==> src/rtl/hssim_ratio.sv <==
// Per-pixel SSIM ratio stage: turns packed signed numerator/denominator lanes into
// unsigned Q1.OUT_FRAC weights using one bit-serial restoring divider per lane.
module hssim_ratio #(
  parameter int PIXELS_PER_BEAT = 16,
  parameter int NUMR_BIT_WIDTH  = 36,
  parameter int DENR_BIT_WIDTH  = 36,
  parameter int OUT_FRAC        = 16,
  parameter int NUMR_WIDTH      = NUMR_BIT_WIDTH * PIXELS_PER_BEAT,
  parameter int DENR_WIDTH      = DENR_BIT_WIDTH * PIXELS_PER_BEAT,
  parameter int OUT_WIDTH       = (OUT_FRAC + 1) * PIXELS_PER_BEAT
) (
  input  logic                  clk,
  input  logic                  reset,
  input  logic                  stall,
  input  logic                  in_valid,
  output logic                  in_ready,
  input  logic [NUMR_WIDTH-1:0] numr_in,
  input  logic [DENR_WIDTH-1:0] denr_in,
  input  logic                  in_last,
  output logic                  out_valid,
  output logic [OUT_WIDTH-1:0]  weight_out,
  output logic                  out_last
);

  // state | meaning
  // IDLE  | waiting for a beat
  // DIV   | one quotient bit per lane per cycle, OUT_FRAC cycles
  // DONE  | result held in weight_out until downstream consumes it (stall low)

  localparam int LW  = OUT_FRAC + 1;
  localparam int RW  = DENR_BIT_WIDTH + 1;
  localparam int CW  = $clog2(OUT_FRAC) + 1;
  localparam int PPB = PIXELS_PER_BEAT;

  typedef enum logic [1:0] {S_IDLE, S_DIV, S_DONE} state_t;

  state_t                    r_state;
  logic [CW-1:0]             r_cnt;
  logic [RW-1:0]             r_rem [PPB];
  logic [DENR_BIT_WIDTH-1:0] r_den [PPB];
  logic [OUT_FRAC-2:0]       r_q   [PPB];
  logic [PPB-1:0]            r_one;
  logic [PPB-1:0]            r_zero;
  logic                      r_last;
  logic                      r_out_valid;
  logic                      r_out_last;
  logic [OUT_WIDTH-1:0]      r_weight;

  logic                      w_accept;
  logic [PPB-1:0]            w_one_init;
  logic [PPB-1:0]            w_zero_init;
  logic [PPB-1:0]            w_qbit;
  logic [RW-1:0]             w_rem_init [PPB];
  logic [RW-1:0]             w_rem_next [PPB];
  logic [DENR_BIT_WIDTH-1:0] w_den_init [PPB];
  logic [OUT_WIDTH-1:0]      w_lane_w;

  assign in_ready   = !reset && ((r_state == S_IDLE) || (r_state == S_DONE && !stall));
  assign w_accept   = in_valid && in_ready;
  assign out_valid  = r_out_valid;
  assign out_last   = r_out_last;
  assign weight_out = r_weight;

  for (genvar g = 0; g < PPB; g++) begin : g_lane
    logic signed [NUMR_BIT_WIDTH-1:0] w_n;
    logic signed [DENR_BIT_WIDTH-1:0] w_d;
    logic [RW-1:0]                    w_rem2;
    logic [RW-1:0]                    w_den_ext;

    assign w_n = numr_in[g*NUMR_BIT_WIDTH +: NUMR_BIT_WIDTH];
    assign w_d = denr_in[g*DENR_BIT_WIDTH +: DENR_BIT_WIDTH];

    // Saturated lanes still run the divider on a zero remainder so every lane finishes together.
    assign w_one_init[g]  = (w_n == 0 && w_d == 0) || (w_n >= 0 && (w_d <= 0 || w_n >= w_d));
    assign w_zero_init[g] = (w_n < 0);
    assign w_rem_init[g]  = (w_one_init[g] || w_zero_init[g]) ? '0 : RW'($unsigned(w_n));
    assign w_den_init[g]  = $unsigned(w_d);

    assign w_rem2        = r_rem[g] << 1;
    assign w_den_ext     = RW'(r_den[g]);
    assign w_qbit[g]     = (w_rem2 >= w_den_ext);
    assign w_rem_next[g] = w_qbit[g] ? (w_rem2 - w_den_ext) : w_rem2;

    assign w_lane_w[g*LW +: LW] = r_one[g]  ? {1'b1, {OUT_FRAC{1'b0}}} :
                                  r_zero[g] ? '0 :
                                              {1'b0, r_q[g], w_qbit[g]};
  end

  always_ff @(posedge clk) begin
    for (int i = 0; i < PPB; i++) begin
      if (w_accept) begin
        r_rem[i] <= w_rem_init[i];
        r_den[i] <= w_den_init[i];
        r_q[i]   <= '0;
      end else if (r_state == S_DIV) begin
        r_rem[i] <= w_rem_next[i];
        r_q[i]   <= {r_q[i][OUT_FRAC-3:0], w_qbit[i]};
      end
    end
    if (w_accept) begin
      r_one  <= w_one_init;
      r_zero <= w_zero_init;
      r_last <= in_last;
    end
  end

  always_ff @(posedge clk) begin
    if (reset) begin
      r_state     <= S_IDLE;
      r_cnt       <= '0;
      r_out_valid <= 1'b0;
      r_out_last  <= 1'b0;
      r_weight    <= '0;
    end else begin
      case (r_state)
        S_IDLE: begin
          if (w_accept) begin
            r_state <= S_DIV;
            r_cnt   <= '0;
          end
        end
        S_DIV: begin
          r_cnt <= r_cnt + CW'(1);
          if (r_cnt == CW'(OUT_FRAC - 1)) begin
            r_state     <= S_DONE;
            r_out_valid <= 1'b1;
            r_out_last  <= r_last;
            r_weight    <= w_lane_w;
          end
        end
        S_DONE: begin
          if (!stall) begin
            r_out_valid <= 1'b0;
            if (w_accept) begin
              r_state <= S_DIV;
              r_cnt   <= '0;
            end else begin
              r_state <= S_IDLE;
            end
          end
        end
        default: r_state <= S_IDLE;
      endcase
    end
  end

endmodule

==> config.mk <==
export PLATFORM = asap7
export DESIGN_NAME = hssim_ratio
export DESIGN_NICKNAME = d
export VERILOG_FILES = /design/src/rtl/hssim_ratio.sv
export SDC_FILE = /design/constraint.sdc
export NUM_CORES = 2
export LEC_CHECK = 0
export BUFFER_PORTS_ARGS = -buffer_cell BUFx2_ASAP7_75t_R
export CAP_MARGIN = 30
export CELL_PAD_IN_SITES_DETAIL_PLACEMENT = 0
export CELL_PAD_IN_SITES_GLOBAL_PLACEMENT = 1
export CORE_MARGIN = 1.2
export CORE_UTILIZATION = 44
export CORNER = BC
export CTS_CLUSTER_SIZE = 30
export DETAILED_ROUTE_END_ITERATION = 8
export PLACE_DENSITY_LB_ADDON = 0.1
export SLEW_MARGIN = 0
export SYNTH_ARGS = -nofsm -noshare
export SYNTH_HDL_FRONTEND = slang
export SYNTH_SLANG_ARGS = --single-unit
==> constraint.sdc <==
# times in ps, capacitances in fF
create_clock -name clk -period 400 [get_ports clk]
set_clock_uncertainty 10 [all_clocks]
set_input_delay 120 -clock clk [delete_from_list [all_inputs] [get_ports clk]]
set_output_delay 120 -clock clk [all_outputs]
set_load 1 [all_outputs]
### After elaboration in Yosys (flattened, before gate mapping)

Memories as Yosys holds them, arrays and structs flattened.
Index checks and enable logic that the tools add are counted.

* bits in read-only memories: 0
* bits in registers: 314
* RAM bits: 1408
* bits in latches: 0
* input bits: 1157
* logic and storage cells: 383
* output and inout bits: 275
* memories kept: 3

* reduce and logical (&&, ||, !) cells: 125
* magnitude comparators: 80
* $add $sub $neg: 17
* mux-type cells: 112
* multiply operators: 0
* bitwise logic cells: 32
* divide/modulo/power cells: 0
* shift-type cells: 0
* eq/ne operators: 6

Memory list
* r_rem: words 16, width 37, rd ports 16, clocked after memory_dff 0, wr ports 16, line 39 `logic [RW-1:0] r_rem [PPB];`
* r_den: words 16, width 36, rd ports 16, clocked after memory_dff 0, wr ports 16, line 40 `logic [DENR_BIT_WIDTH-1:0] r_den [PPB];`
* r_q: words 16, width 15, rd ports 16, clocked after memory_dff 0, wr ports 16, line 41 `logic [OUT_FRAC-2:0] r_q [PPB];`

Operators with widths (count)
* 37-bit 2-to-1 mux: 32
* 36-bit zero test: 32
* 37-bit by 36-bit greater-or-equal comparator with 1-bit output: 16
* 37-bit by 36-bit subtractor with 37-bit output: 16
* 36-bit by 1-bit greater-or-equal comparator with 1-bit output (second input constant): 16
* 36-bit greater-or-equal comparator: 16
* 36-bit by 1-bit less-or-equal comparator with 1-bit output (second input constant): 16
* 36-bit by 1-bit < comparator with 1-bit output (second input constant): 16
* 36-bit 2-to-1 mux: 16
* 17-bit 2-to-1 mux: 16
* 16-bit 2-to-1 mux: 16
* 15-bit 2-to-1 mux: 16
* 1-bit logical OR: 49
* 1-bit logical AND: 35
* 1-bit bitwise OR: 32
* 5-bit case mux with 3 select lines: 1
* 5-bit 2-to-1 mux: 2
* 1-bit 2-to-1 mux: 8
* 2-bit 2-to-1 mux: 3
* 2-bit case mux with 3 select lines: 1
* 3-bit AND reduction: 2
* 5-bit by 1-bit adder with 5-bit output (second input constant): 1
* 5-bit by 4-bit == test with 1-bit output (second input constant): 1
* 2-bit inequality test (second input constant): 2
* 9 further kinds: 11

### Depth between registers and ports, before layout

* depth in word-level cells: 8
* mapped depth: 14
* gate-level depth less buffers: 13

### Least setup slack after synthesis

No wires, ideal clock.

* path type: in2out
* start point: in reset
* end point: out in_ready
* path slack: -6.0 ps
* data arrival time: 276.0 ps
* path buffers: 5
* stages on the path: 7
* required time: 270.0 ps
* cell sequence: BUFx2 > INVx1 > OA211x2 > BUFx2 > BUFx2 > BUFx2 > BUFx2

* longest elaborated chain between the ends: 2

Ends and longest elaborated chain
* start, declared: line 13 `input logic reset,`
* 1-bit zero test: line 58 `assign in_ready = !reset && ((r_state == S_IDLE) || (r_state == S_DONE && !stall));`
* 1-bit logical AND: line 58
* end, declared: line 16 `output logic in_ready,`

Every way passes these cells.

==> parameters.txt <==
Parameter                              Value

Cells and area
  Final std cells w/o fill    ~19000
  Most frequent standard cell in the layout excluding fill and tap cells    INVx1
  Number of nets in the layout    roughly 19000
  Post-Route Utilization    between 40% and 50%
  Fraction of layout cells with a size suffix above 1    44.9%
  Fin area    ~2200 um2
  Area added between synthesis and finish    11.5%
  Most frequent cells in the layout    INVx1, DFFHQNx1, BUFx2
  Antenna diode count    0

Global route
  Number of global-route vias before repair    around 140k
  Maximum number of pins on one net before global-route repair    ~140
  Global-route usage over all layers    ~15%
  First-pass GRT wire length    roughly 91000 um
  Total global routing overflow    0

STA
  Fin. Hold Viols    0
  Max-slew violation count    40
  Worst-margin pin slew    approximately 350 ps
  Unrepaired setup endpoints after global routing    false
  Max-slew headroom at the worst pin    -9.02%
  Worst hold slack after final layout    24.7 ps
  Summed negative setup slack over all endpoints    0 ps
  Worst setup margin    approximately 15 ps
  Final setup violation count    0
  Final critical delay including setup and external delays    385 ps
  Fraction of the cycle the final worst path needs    between 90 and 100%
  Fmax achieved    2.60 GHz

Setup path
  CP dominant cell by count    OA211x2
  Nature of the critical path startpoint    flip-flop
  Delay contributed by the slowest stage of the critical path    roughly 51 ps
  Endpoint of the worst register-to-register path    r_rem[0][234]
  Data required time at the worst endpoint    488 ps
  Worst-path cell chain    XNOR2x2, AND4x1, OA211x2, OA21x2, OR3x1, AO21x1, OA211x2, BUFx3, OA211x2, XNOR2x2, AO221x1, OA21x2
  Worst r2r src    r_rem[0][225]
  Arrival time at the worst endpoint    approximately 470 ps
  Critical-path top delay cell    DFFHQNx1
  Crit Path Class    reg -> reg
  R2R cell count    12
  Crit-path max FO    22
  Setup slack, reg-to-reg    15 ps
  Capturing element type of the critical path    flip-flop
  Number of buffer and inverter instances along the worst setup path    1
  Largest delay contributor family on the critical path    compound AO/OA/AOI/OAI gates

Worst hold path
  End point of the worst hold path    r_q[10][5]
  Worst hold path cell count    1
  Min-Delay Startpoint    r_q[10][4]
  Class of the most critical hold timing path    reg -> reg

Outcome
  Result of the run    complete, but fails checks
  Failing checks    max-slew violations

Power and ir drop
  Clock power share    between 10% and 20%
  Leakage Power    1470 nW
  Post-layout total power    approximately 41 mW
  Cell Int Power    between 20 and 30 mW
  Net Sw Frac    between 30% and 40%
  PwrDens    between 15000 and 20000 nW/um2
  Power dissipated by switching net loads    14.8 mW
  Peak supply drop    between 5000 and 6000 uV
  Part of the total power dissipated in sequential elements    between 20% and 30%
  Portion of total power attributed to combinational logic    around 60%

Routing
  Number of search-and-repair iterations in the first detailed-routing pass    5
  Drc violations    0
  Iteration-0 DRC count of the detailed router    3905
  Number of vias in the routed layout    ~160k
  Routed wire per std cell    approximately 3.5 um
  Number of nets with antenna violations after routing    0
  Via/cell ratio    ~9
  Total wirelength of the detailed-routed design    about 65000 um

Placement
  Post-place instance area    about 2100 um2
  RD Place Congestion    approximately 0.63
  HPWL reported at the end of detailed placement    approximately 53000 um
  Count of buffers inserted at the top-level ports    ~1400
  Worst-case setup slack after placement    -16.9 ps
  Total placed cells including tap cells    roughly 18000

Synth
  Synth Cell Area    slightly below 2000 um2
  Synthesized instance count    15900
  Adder-cell share of the synthesized area    about 4.2%
  Main flop type after synthesis    DFFHQNx1
  Post-Synthesis Net Count    approximately 17000
  Share of synthesized registers carrying an async set or reset    0%
  Area fraction in compound gates after synthesis    between 20% and 30%
  Number of distinct library cells after synthesis    between 50 and 60
  Yosys warning count    1
  Post-synthesis average cell area    0.124 um2
  Post-synthesis share of cell area spent on xor and xnor gates    ~14%
  Share of synthesized area occupied by flip-flops and latches    25.2%
  Register bit total from synthesis    roughly 1700
  Proportion of netlist area held by the largest area contributor    25.2%
  Main combinational cell family by area after synthesis    compound AO/OA/AOI/OAI gates
  Leading area contributor after synthesis    DFFHQNx1
  Simple-gate share of the synthesized area    between 20% and 30%
  Ranking of synthesized cells by area    DFFHQNx1, XNOR2x2, AND2x2, AO21x1, AO221x1

Die
  Number of placement rows    247
  Initial cell density of the core    ~44%
  Full die area    around 4800 um2
  Die Span Y    roughly 69 um
  Std-Cell Core Area    roughly 4500 um2
  Chip width    slightly below 70 um
  I/O Pins    approximately 1400

Clock tree
  Clock tree from TritonCTS    built
  Clock-pin slew of the registers on the worst-case setup and hold paths    approximately 16 ps
  Count of H-tree levels built during CTS    3
  Clock latency on the worst-skew pair    approximately 110 ps
  Number of clock sinks    ~1700
  Root buffer selected by CTS    BUFx16f
  Buffer depth of the longest clock path    4
  TritonCTS Buffers    between 100 and 150
  Count of instances resized after the clock tree is built    0

Job
  Max-cap viol count    0
-- layout make-up --
class / count / area [um2]
multi-input combinational: 11600 / 1330
clock inverter: 39 / 6.74
sequential: 1706 / 497
fill: 24500 / 2260
clock buffer: 149 / 54.6
tap: 743 / 21.7
inverter: 1910 / 83.7
timing repair buffer: 2421 / 198
-- cells in the mapped netlist, types with 19 or more instances --
| cell type | count |
|---|---|
| XNOR2x2 | 1429 |
| AOI221x1 | 26 |
| OR3x1 | 269 |
| AO32x1 | 178 |
| OR5x1 | 70 |
| AND5x1 | 61 |
| OA31x2 | 61 |
| XNOR2x1 | 109 |
| NAND2x1 | 528 |
| OAI22x1 | 500 |
| OR4x1 | 162 |
| BUFx3 | 48 |
| AND2x2 | 1506 |
| OAI21x1 | 151 |
| AO21x1 | 1375 |
| DFFHQNx1 | 1706 |
| AO221x1 | 582 |
| NOR2x1 | 448 |
| INVx1 | 1905 |
| NOR3x1 | 19 |
| XOR2x2 | 189 |
| AOI22x1 | 78 |
| AO211x2 | 36 |
| NAND3x1 | 46 |
| AO31x2 | 21 |
| AO22x1 | 284 |
| MAJx2 | 610 |
| AND4x1 | 259 |
| OA211x2 | 453 |
| OR2x2 | 248 |
| AND3x1 | 804 |
| BUFx2 | 672 |
| AOI21x1 | 170 |
| AO222x2 | 20 |
| AOI211x1 | 57 |
| OA22x2 | 52 |
| OA21x2 | 705 |
-- state kept, by name (all words and copies together), names as in the netlist --
register    flops
r_state         2
r_den         576
out_last        1
r_rem         576
r_zero         16
weight_out    272
r_last          1
r_cnt           5
r_one          16
r_q           240
out_valid       1
-- power groups by stage --
stage | combinational [mW] | clock (mW) | sequential (mW)
2_1_floorplan | 20.8 | 0 | 9.91
3_3_place_gp | 23.6 | 0 | 10.2
3_5_place_dp | 23.6 | 0 | 10.2
4_1_cts | 23.7 | 6.91 | 9.98
5_1_grt | 24.7 | 7.11 | 10.1
6_report | 23.9 | 6.86 | 9.98
-- routing by layer --
metal  wire length [um]  GRT usage (%)  vias up
M6                   16         0.0346        4
M7                    0              0        -
M5                 2860           4.03       14
M4                 7730           5.17     1246
M1                    -              -    59600
M3                29000           29.1    10200
M2                25800           37.5    92000
-- timing repair --
| item | 4_1_cts | 5_1_grt |
|---|---|---|
| setup buffers | 1 | 0 |
| endpoints found under the setup margin | 1 | 0 |
| endpoints found under the hold margin | 182 | 0 |
| hold buffers | 183 | 0 |
-- how the worst max path moves through the flow --
stage / start / to / slack, ps / cells after the start
after floorplan: reset / in_ready / 2 / 7
after global placement: denr_in[486] / r_rem[1][195] / -14 / 13
after detailed placement: denr_in[486] / r_rem[1][207] / -17 / 12
after CTS: r_state[0] / in_ready / 3 / 3
after global routing: r_rem[0][10] / r_rem[0][21] / 7 / 12
final: r_rem[0][225] / r_rem[0][234] / 15 / 12
-- cells by family after synthesis --
logic type      Yosys count
buf+inv                2653
simple gates           4441
flops                  1706
compound gates         4775
fa+ha+maj               626
xor+xnor               1727
No activity file was read; power rests on OpenSTA's default activity.
